==> config.mk <==
export PLATFORM = ihp-sg13g2
export DESIGN_NAME = instr_fetch_unit_flat
export DESIGN_NICKNAME = d
export VERILOG_FILES = /design/src/rtl/instr_fetch_unit_if.sv /design/src/rtl/instr_fetch_unit.sv /design/src/flat_wrapper.sv
export SDC_FILE = /design/constraint.sdc
export NUM_CORES = 1
export LEC_CHECK = 0
export BUFFER_PORTS_ARGS = -buffer_cell sg13g2_buf_2
export CORE_ASPECT_RATIO = 0.9
export CORE_UTILIZATION = 48
export DETAILED_ROUTE_END_ITERATION = 10
export GPL_ROUTABILITY_DRIVEN = 0
export HOLD_SLACK_MARGIN = 0.15
export PLACE_DENSITY = 0.77
export SYNTH_ARGS = -nofsm -noshare
export SYNTH_HDL_FRONTEND = slang
export SYNTH_SLANG_ARGS = --single-unit
export TNS_END_PERCENT = 30
==> constraint.sdc <==
create_clock -name CLK -period 1.3 [get_ports CLK]
set_clock_uncertainty 0.1 [all_clocks]
set_input_delay 0.13 -clock CLK [delete_from_list [all_inputs] [get_ports CLK]]
set_output_delay 0.13 -clock CLK [all_outputs]
set_load 0.005 [all_outputs]
==> src/rtl/instr_fetch_unit_if.sv <==
// Instruction-cache request/response bundle between the fetch unit (master) and the icache (slave).
interface instr_fetch_unit_if;
  logic        imemREN;
  logic [31:0] imemaddr;
  logic        ihit;
  logic [31:0] imemload;

  modport master (
    output imemREN,
    output imemaddr,
    input  ihit,
    input  imemload
  );

  modport slave (
    input  imemREN,
    input  imemaddr,
    output ihit,
    output imemload
  );
endinterface

==> src/rtl/instr_fetch_unit.sv <==
// Fetch stage: issues icache word reads, fills the IF/ID register and steers the PC.
// Define FETCH_STATS_EN to build the saturating fetch/stall/squash perf counters.
module instr_fetch_unit #(
  parameter int unsigned PC_INC = 4,
  parameter int unsigned STAT_W = 32
) (
  input  logic                 CLK,
  input  logic                 RST,
  input  logic [31:0]          pc_out,
  output logic [31:0]          pc_in,
  output logic                 pc_WEN,
  instr_fetch_unit_if.master   imem,
  input  logic                 stall,
  input  logic                 redirect,
  input  logic [31:0]          redirect_pc,
  input  logic                 halt,
  output logic                 ifid_valid,
  output logic [31:0]          ifid_instr,
  output logic [31:0]          ifid_npc,
  output logic [STAT_W-1:0]    fetch_cnt,
  output logic [STAT_W-1:0]    stall_cnt,
  output logic [STAT_W-1:0]    squash_cnt
);

  typedef enum logic [1:0] {StIdle, StFetch, StDrain, StHalted} state_e;

  state_e      state_q, state_d;
  logic [31:0] req_addr_q, req_addr_d;
  logic [31:0] tgt_q, tgt_d;
  logic        ifid_valid_q, ifid_valid_d;
  logic [31:0] ifid_instr_q, ifid_instr_d;
  logic [31:0] ifid_npc_q, ifid_npc_d;
  logic [31:0] seq_addr;
  logic        imem_ren;

  assign seq_addr = req_addr_q + 32'(PC_INC);

  always_comb begin
    state_d      = state_q;
    req_addr_d   = req_addr_q;
    tgt_d        = tgt_q;
    ifid_valid_d = ifid_valid_q;
    ifid_instr_d = ifid_instr_q;
    ifid_npc_d   = ifid_npc_q;
    imem_ren     = 1'b0;
    pc_WEN       = 1'b0;
    pc_in        = seq_addr;

    unique case (state_q)
      StIdle: begin
        req_addr_d = pc_out;
        state_d    = halt ? StHalted : StFetch;
      end

      StFetch: begin
        imem_ren = !(ifid_valid_q && stall);
        if (redirect) begin
          pc_WEN       = 1'b1;
          pc_in        = redirect_pc;
          ifid_valid_d = 1'b0;
          // An unanswered request must be drained before the target can be issued.
          if (imem_ren && !imem.ihit) begin
            tgt_d   = redirect_pc;
            state_d = StDrain;
          end else begin
            req_addr_d = redirect_pc;
          end
        end else if (halt) begin
          // Let the outstanding request finish, but never use its data.
          if (!imem_ren || imem.ihit) begin
            ifid_valid_d = 1'b0;
            state_d      = StHalted;
          end else if (!stall) begin
            ifid_valid_d = 1'b0;
          end
        end else if (imem_ren && imem.ihit) begin
          ifid_instr_d = imem.imemload;
          ifid_npc_d   = seq_addr;
          ifid_valid_d = 1'b1;
          pc_WEN       = 1'b1;
          req_addr_d   = seq_addr;
        end else if (!stall) begin
          ifid_valid_d = 1'b0;
        end
      end

      StDrain: begin
        imem_ren     = 1'b1;
        ifid_valid_d = 1'b0;
        if (redirect) begin
          pc_WEN = 1'b1;
          pc_in  = redirect_pc;
          tgt_d  = redirect_pc;
        end
        if (imem.ihit) begin
          req_addr_d = redirect ? redirect_pc : tgt_q;
          state_d    = halt ? StHalted : StFetch;
        end
      end

      StHalted: begin
        ifid_valid_d = 1'b0;
      end

      default: begin
        state_d = StIdle;
      end
    endcase
  end

  always_ff @(posedge CLK) begin
    if (RST) begin
      state_q      <= StIdle;
      req_addr_q   <= '0;
      tgt_q        <= '0;
      ifid_valid_q <= 1'b0;
      ifid_instr_q <= '0;
      ifid_npc_q   <= '0;
    end else begin
      state_q      <= state_d;
      req_addr_q   <= req_addr_d;
      tgt_q        <= tgt_d;
      ifid_valid_q <= ifid_valid_d;
      ifid_instr_q <= ifid_instr_d;
      ifid_npc_q   <= ifid_npc_d;
    end
  end

  assign imem.imemREN  = imem_ren;
  assign imem.imemaddr = req_addr_q;
  assign ifid_valid    = ifid_valid_q;
  assign ifid_instr    = ifid_instr_q;
  assign ifid_npc      = ifid_npc_q;

`ifdef FETCH_STATS_EN
  logic [STAT_W-1:0] fetch_cnt_q, stall_cnt_q, squash_cnt_q;
  logic              ev_fetch, ev_stall, ev_squash;

  // The only non-redirect PC write is an accepted hit.
  assign ev_fetch  = pc_WEN && !redirect;
  assign ev_squash = pc_WEN && redirect;
  assign ev_stall  = imem_ren && !imem.ihit;

  always_ff @(posedge CLK) begin
    if (RST) begin
      fetch_cnt_q  <= '0;
      stall_cnt_q  <= '0;
      squash_cnt_q <= '0;
    end else begin
      if (ev_fetch && (fetch_cnt_q != '1)) begin
        fetch_cnt_q <= fetch_cnt_q + STAT_W'(1);
      end
      if (ev_stall && (stall_cnt_q != '1)) begin
        stall_cnt_q <= stall_cnt_q + STAT_W'(1);
      end
      if (ev_squash && (squash_cnt_q != '1)) begin
        squash_cnt_q <= squash_cnt_q + STAT_W'(1);
      end
    end
  end

  assign fetch_cnt  = fetch_cnt_q;
  assign stall_cnt  = stall_cnt_q;
  assign squash_cnt = squash_cnt_q;
`else
  assign fetch_cnt  = '0;
  assign stall_cnt  = '0;
  assign squash_cnt = '0;
`endif

endmodule
==> src/flat_wrapper.sv <==
// flat-port wrapper written by rule: the top's interface ports become plain ports
module instr_fetch_unit_flat 
#(
  parameter int unsigned PC_INC = 4,
  parameter int unsigned STAT_W = 32
)
  (CLK, RST, pc_out, pc_in, pc_WEN, stall, redirect, redirect_pc, halt, ifid_valid, ifid_instr, ifid_npc, fetch_cnt, stall_cnt, squash_cnt, imem_imemREN, imem_imemaddr, imem_ihit, imem_imemload);
  instr_fetch_unit_if imem_i ();
  input  logic CLK;
  input  logic RST;
  input  logic [31:0] pc_out;
  output logic [31:0] pc_in;
  output logic pc_WEN;
  input  logic stall;
  input  logic redirect;
  input  logic [31:0] redirect_pc;
  input  logic halt;
  output logic ifid_valid;
  output logic [31:0] ifid_instr;
  output logic [31:0] ifid_npc;
  output logic [STAT_W-1:0] fetch_cnt;
  output logic [STAT_W-1:0] stall_cnt;
  output logic [STAT_W-1:0] squash_cnt;
  output wire logic [$bits(imem_i.imemREN)-1:0] imem_imemREN;
  output wire logic [$bits(imem_i.imemaddr)-1:0] imem_imemaddr;
  input wire logic [$bits(imem_i.ihit)-1:0] imem_ihit;
  input wire logic [$bits(imem_i.imemload)-1:0] imem_imemload;
  assign imem_imemREN = imem_i.imemREN;
  assign imem_imemaddr = imem_i.imemaddr;
  assign imem_i.ihit = imem_ihit;
  assign imem_i.imemload = imem_imemload;
  instr_fetch_unit #(.PC_INC(PC_INC), .STAT_W(STAT_W)) u_core (.CLK(CLK), .RST(RST), .pc_out(pc_out), .pc_in(pc_in), .pc_WEN(pc_WEN), .imem(imem_i), .stall(stall), .redirect(redirect), .redirect_pc(redirect_pc), .halt(halt), .ifid_valid(ifid_valid), .ifid_instr(ifid_instr), .ifid_npc(ifid_npc), .fetch_cnt(fetch_cnt), .stall_cnt(stall_cnt), .squash_cnt(squash_cnt));
endmodule
==> impl_metrics.csv, run 1 <==
group,metric,value,unit
run_status,status,"finished with violations",
run_status,violations,"fanout limit, setup timing",
timing,slew_viol_final,0,
critical_path,required,1.07,ns
placement,pre_cts_ws,-0.210,ns
grt,grt_usage,16.5,%
final_layout,final_cell_area,26200,um2
floorplanning,rows,45,
critical_path,cp-end-kind,"output port",
clock_tree,cts_root_buf,"buf_8",
grt,antenna_found_initial,0,
floorplanning,core_area,32800,um2
placement,port-buffer-count,232,
route,via_per_inst,6.41,
clock_tree,cts_buffers,49,
timing,fmax,522,MHz
route,routed_wl,68600,um
route,vias,12800,
clock_tree,clk_path_buf_depth,3,
pwr,p_per_area,533,nW/um2
floorplanning,die_area,47800,um2
clock_tree,clk_pin_slew,0.03,ns
yosys,synth_area_per_cell,13.5,um2
route,ant_nets,0,
final_layout,layout_commonest_cell,"buf_2",
grt,grt_max_degree,17,
yosys,yosysSeqAreaShare,39.7,%
route,drtPass1Iterations,5,
grt,grt_pass1_vias,11600,
yosys,synth_cell_types,34,
critical_path,worstPathArrival,1.69,ns
placement,dpl-instance-area,21100,um2
yosys,syn_inst,1195,
pwr,p_total,0.0140,W
timing,rsz0062_at_grt,"yes",
clock_tree,htree_levels,5,
grt,grt_pass1_wl,89900,um
timing,tightestPinTransition,0.271,ns
route,drc,0,
final_layout,area_delta_synth_final,61.8,%
final_layout,layout-drive-gt1-share,28.0,%
clock_tree,cts_tree,"done",
timing,slew_headroom,89.2,%
final_layout,most-common-layout-cells,"buf_2, buf_1, nand2_1, a21oi_1, tiehi",
critical_path,crit_type,"flop to output port",
route,avgRoutedWirePerCell,34.4,um
placement,place_inst,1760,
floorplanning,initial_core_util,49.3,%
clock_tree,clock_latency,0.37,ns
floorplanning,fp.dieW,229,um
final_layout,layout.nets,2094,
final_layout,multi_input_area,8400,um2
timing,period_share,147,%
yosys,ys_warn_count,1,
floorplanning,io_pins,329,
timing,layout_setup_ws,-0.617,ns
critical_path,start_kind,"flop",
route,first_iter_violations,1630,
clock_tree,cts_sinks,131,
placement,dpl.hpwl,41400,um
floorplanning,well_tap_count,0,
critical_path,path_max_fanout,7,
yosys,netlist_area,16200,um2
timing,hold_viol_final,0,
yosys,ys_ff_latch,131,
final_layout,diodes,0,
timing,setup_viol,130,
pwr,leakagePower,689,nW
timing,drv_fanout,1,
min_path,holdCritPathClass,"input port to flop",
yosys,yosys_most_used_dff,"dfrbpq_1",
final_layout,fillers,1147,
pwr,vdd_ir_drop_max,17.6,mV
grt,grt_overflow,0,
floorplanning,die_y,209,um
run,maxCapViolations,0,
final_layout,final_cell_count_no_fill,1994,
timing,fin_crit,1.92,ns
final_layout,ff_latch_area,6440,um2
synth_stat cells (6+ instances only):
library cell / instances / area share [%]
nand3_1: 56 / 3.1
xor2_1: 7 / 0.63
a21o_1: 11 / 0.86
mux2_1: 40 / 4.5
a22oi_1: 9 / 0.60
nor2_1: 72 / 3.2
nor3_1: 20 / 1.1
buf_1: 159 / 7.1
a221oi_1: 14 / 1.3
nor2b_1: 19 / 1.1
nand2_1: 169 / 7.6
and4_1: 6 / 0.54
a21oi_1: 196 / 11
dfrbpq_1: 131 / 40
buf_2: 42 / 2.4
and2_1: 22 / 1.2
nand2b_1: 45 / 2.5
xnor2_1: 21 / 1.9
o21ai_1: 84 / 4.7
nand4_1: 20 / 1.3
inv_1: 19 / 0.64
final cells by class:
class | instances | share of cell area, %
Multi-Input combinational cell | 832 | 32.1
Timing Repair Buffer | 732 | 30.8
Sequential cell | 131 | 24.6
Tie cell | 227 | 6.29
Clock buffer | 50 | 5.77
Inverter | 19 | 0.395
Clock inverter | 3 | 0.0624
metal layers:
layer | track usage [%] | share of wire (%) | up-vias | routed length [um]
Metal1 | - | - | 5443 | -
Metal2 | 40.1 | 44 | 5992 | 30300
Metal3 | 25.0 | 41 | 1296 | 28000
Metal4 | 2.47 | 14 | 60 | 9870
Metal5 | 0 | 0.73 | - | 498
critical path: stages (launching register included):
cell and delay [ns]:
dfrbpq_1 0.19, nand4_1 0.15, buf_4 0.14, buf_2 0.10, nor2_2 0.09, buf_8 0.10
nand3_1 0.12, xnor2_1 0.21, a21oi_1 0.11, buf_2 0.09
where the power goes:
part	internal [W]	switching, W	total (W)
clock network	0.00366	0.00167	0.00533
registers	0.00574	0.000105	0.00585
logic	0.00126	0.00151	0.00278
through the flow:
| step | util [%] | hold slack, ns | TNS (ns) |
|---|---|---|---|
| floorplan | - | 0.125 | -0.114 |
| global placement | 64.3 | 0.183 | -4.50 |
| detailed placement | 64.4 | 0.189 | -6.97 |
| CTS | 77.8 | 0.154 | -23.05 |
| global route | 79.7 | 0.166 | -41.57 |
| finish | 79.7 | 0.157 | -35.22 |
path summary, 6_finish.rpt:
path                            depth (start not counted)  slack, ns                     from                       end
worst max register to register                         16      -0.58  u_core.imem.imemaddr[2]  u_core.imem.imemaddr[22]
worst max-delay path                                    9      -0.62  u_core.imem.imemaddr[2]                 pc_in[29]
worst min register to register                          2       0.19       u_core.ifid_npc[1]        u_core.ifid_npc[1]
worst min-delay path                                    6       0.16                pc_out[6]   u_core.imem.imemaddr[6]
logic make-up (layout without fill, tap and decap cells):
group	count (synthesis)	count (layout)	synth area share [%]
AOI/OAI and AO/OA	314	314	18.4
buffers and inverters	230	804	11.3
other	2	227	0.0897
muxes	40	40	4.49
DFF	131	131	39.7
xor gates and xnor gates	28	28	2.51
and+or+nand+nor	450	450	23.5
what timing repair did:
item / in CTS / in global routing
hold buffers: 99 / 0
pin swaps: 53 / 71
setup endpoints to repair: 146 / 163
gates resized for setup: 152 / 91
endpoints found under the hold margin: 103 / 0
cloned: 0 / 0
setup buffers: 61 / 43
registers in the layout (all words and copies together) (netlist names):
register / count
u_core.imem.imemaddr: 32
u_core.state_q: 2
u_core.ifid_valid: 1
u_core.tgt_q: 32
u_core.ifid_npc: 32
u_core.ifid_instr: 32
(Power assumes the default switching activity.)
==> run 2: changes to the inputs <==
CORE_UTILIZATION = 35   (was 48)
PLACE_DENSITY = 0.58   (was 0.77)
==> impl_metrics.csv, run 2 (synthesis gave the netlist of run 1 again) <==
group,metric,value,unit
timing,fmax,534,MHz
clock_tree,clock_latency,0.37,ns
timing,fin_crit,1.87,ns
min_path,holdCritPathClass,"input port to flop",
critical_path,required,1.07,ns
critical_path,start_kind,"flop",
timing,tightestPinTransition,0.216,ns
grt,grt_usage,11.1,%
clock_tree,htree_levels,5,
timing,period_share,144,%
pwr,p_per_area,520,nW/um2
clock_tree,cts_sinks,131,
route,drc,0,
route,drtPass1Iterations,5,
floorplanning,well_tap_count,0,
timing,slew_headroom,91.4,%
grt,antenna_found_initial,0,
route,avgRoutedWirePerCell,27.7,um
critical_path,cp-end-kind,"output port",
timing,slew_viol_final,0,
final_layout,area_delta_synth_final,63.9,%
floorplanning,rows,53,
critical_path,worstPathArrival,1.64,ns
timing,drv_fanout,1,
pwr,vdd_ir_drop_max,24.4,mV
grt,grt_pass1_vias,10700,
route,vias,10800,
placement,port-buffer-count,232,
pwr,p_switching,0.00302,W
clock_tree,cts_buffers,49,
clock_tree,cts_root_buf,"buf_8",
clock_tree,clk_path_buf_depth,3,
grt,grt_max_degree,17,
pwr,intPower,0.0108,W
final_layout,diodes,0,
placement,pre_cts_ws,-0.231,ns
route,first_iter_violations,608,
pwr,comb_power_share,19.6,%
timing,layout_setup_ws,-0.573,ns
final_layout,fillers,2464,
floorplanning,die_area,62500,um2
floorplanning,core_area,45300,um2
clock_tree,cts_tree,"done",
pwr,sw_frac_of_total,21.9,%
pwr,leakagePower,1390,nW
run,maxCapViolations,0,
final_layout,postLayoutCoreUtil,58.6,%
floorplanning,die_y,239,um
run_status,status,"finished with violations",
route,via_per_inst,5.36,
floorplanning,fp.dieW,262,um
placement,dpl.hpwl,42800,um
grt,grt_overflow,0,
timing,hold_viol_final,0,
pwr,seq_power_share,42.3,%
pwr,clkPwrFrac,38.1,%
timing,setup_viol,131,
final_layout,most-common-layout-cells,"buf_2, buf_1, a21oi_1, nand2_1, tiehi",
route,ant_nets,0,
final_layout,layout-drive-gt1-share,28.3,%
route,routed_wl,55600,um
floorplanning,io_pins,329,
grt,grt_pass1_wl,78800,um
timing,rsz0062_at_grt,"yes",
clock_tree,clk_pin_slew,0.02,ns
floorplanning,initial_core_util,35.7,%
run_status,violations,"fanout limit, setup timing",
final_layout,layout.nets,2106,
critical_path,crit_type,"flop to output port",
final_layout,layout_commonest_cell,"buf_2",
critical_path,path_max_fanout,5,
run 2: changes by cell type in the layout (fill, tap and decap cells not counted), sizes merged:
cell	delta
dlygate4sd3	-1
buf	+14
run 2: power groups by stage:
stage	Sequential, W	Combinational (W)	Clock, W
2_1_floorplan	0.00586	0.00103	0
3_3_place_gp	0.00587	0.00204	0
3_5_place_dp	0.00587	0.00206	0
4_1_cts	0.00583	0.00247	0.00531
5_1_grt	0.00585	0.00292	0.00554
6_report	0.00583	0.00271	0.00526
run 2: through the flow:
step                      hold WS (ns)  TNS [ns]  power [W]  area (um2)  cells
final                            0.130    -30.18     0.0138       26500   2007
after global placement           0.183     -9.61    0.00791       21200   1743
after global routing             0.122    -38.70     0.0143       26500   2007
after CTS                        0.107    -22.74     0.0136       25500   1969
after detailed placement         0.186    -12.24    0.00793       21200   1747
after floorplan                  0.125    -0.114    0.00689       17800   1420
run 2: timing repair:
item	4_1_cts	5_1_grt
pin swaps	58	79
gates resized for setup	104	125
setup buffers	74	50
hold endpoints to repair	104	3
hold buffers	96	2
setup endpoints to repair	156	162
run 2: path summary, 6_finish.rpt:
| kind | endpoint | cells after the start | start | slack, ns |
|---|---|---|---|---|
| hold reg to reg | u_core.tgt_q[22] | 2 | u_core.tgt_q[22] | 0.19 |
| setup / recovery | pc_in[16] | 9 | u_core.imem.imemaddr[5] | -0.57 |
| hold / removal | u_core.ifid_valid | 5 | redirect | 0.13 |
| setup reg to reg | u_core.imem.imemaddr[22] | 15 | u_core.imem.imemaddr[16] | -0.56 |
run 2: area by class of cell:
| class | instances | area (um2) | share of cell area (%) |
|---|---|---|---|
| repair buffers | 744 | 8430 | 31.8 |
| multi-input cells | 832 | 8370 | 31.6 |
| inverters | 19 | 103 | 0.390 |
| clock inverters | 3 | 16.3 | 0.0616 |
| tie cells | 227 | 1650 | 6.21 |
| clock buffers | 51 | 1520 | 5.73 |
| flip-flops and latches | 131 | 6430 | 24.3 |
run 2: routing by layer:
metal	GRT usage, %	vias up	share of wire, %	wire length (um)
Metal5	0	-	0.11	60
Metal4	0.248	8	3.7	2090
Metal3	19.0	308	46	25700
Metal2	25.8	4960	50	27700
Metal1	-	5481	-	-
run 2: worst max-delay path, stage by stage, from the launching register on:
cell and delay, ns:
dfrbpq_1 0.18, nand4_1 0.12, buf_4 0.11, buf_1 0.09, nor4_2 0.18, buf_2 0.17, buf_8 0.10, xnor2_1 0.13
a21oi_2 0.11, buf_2 0.10
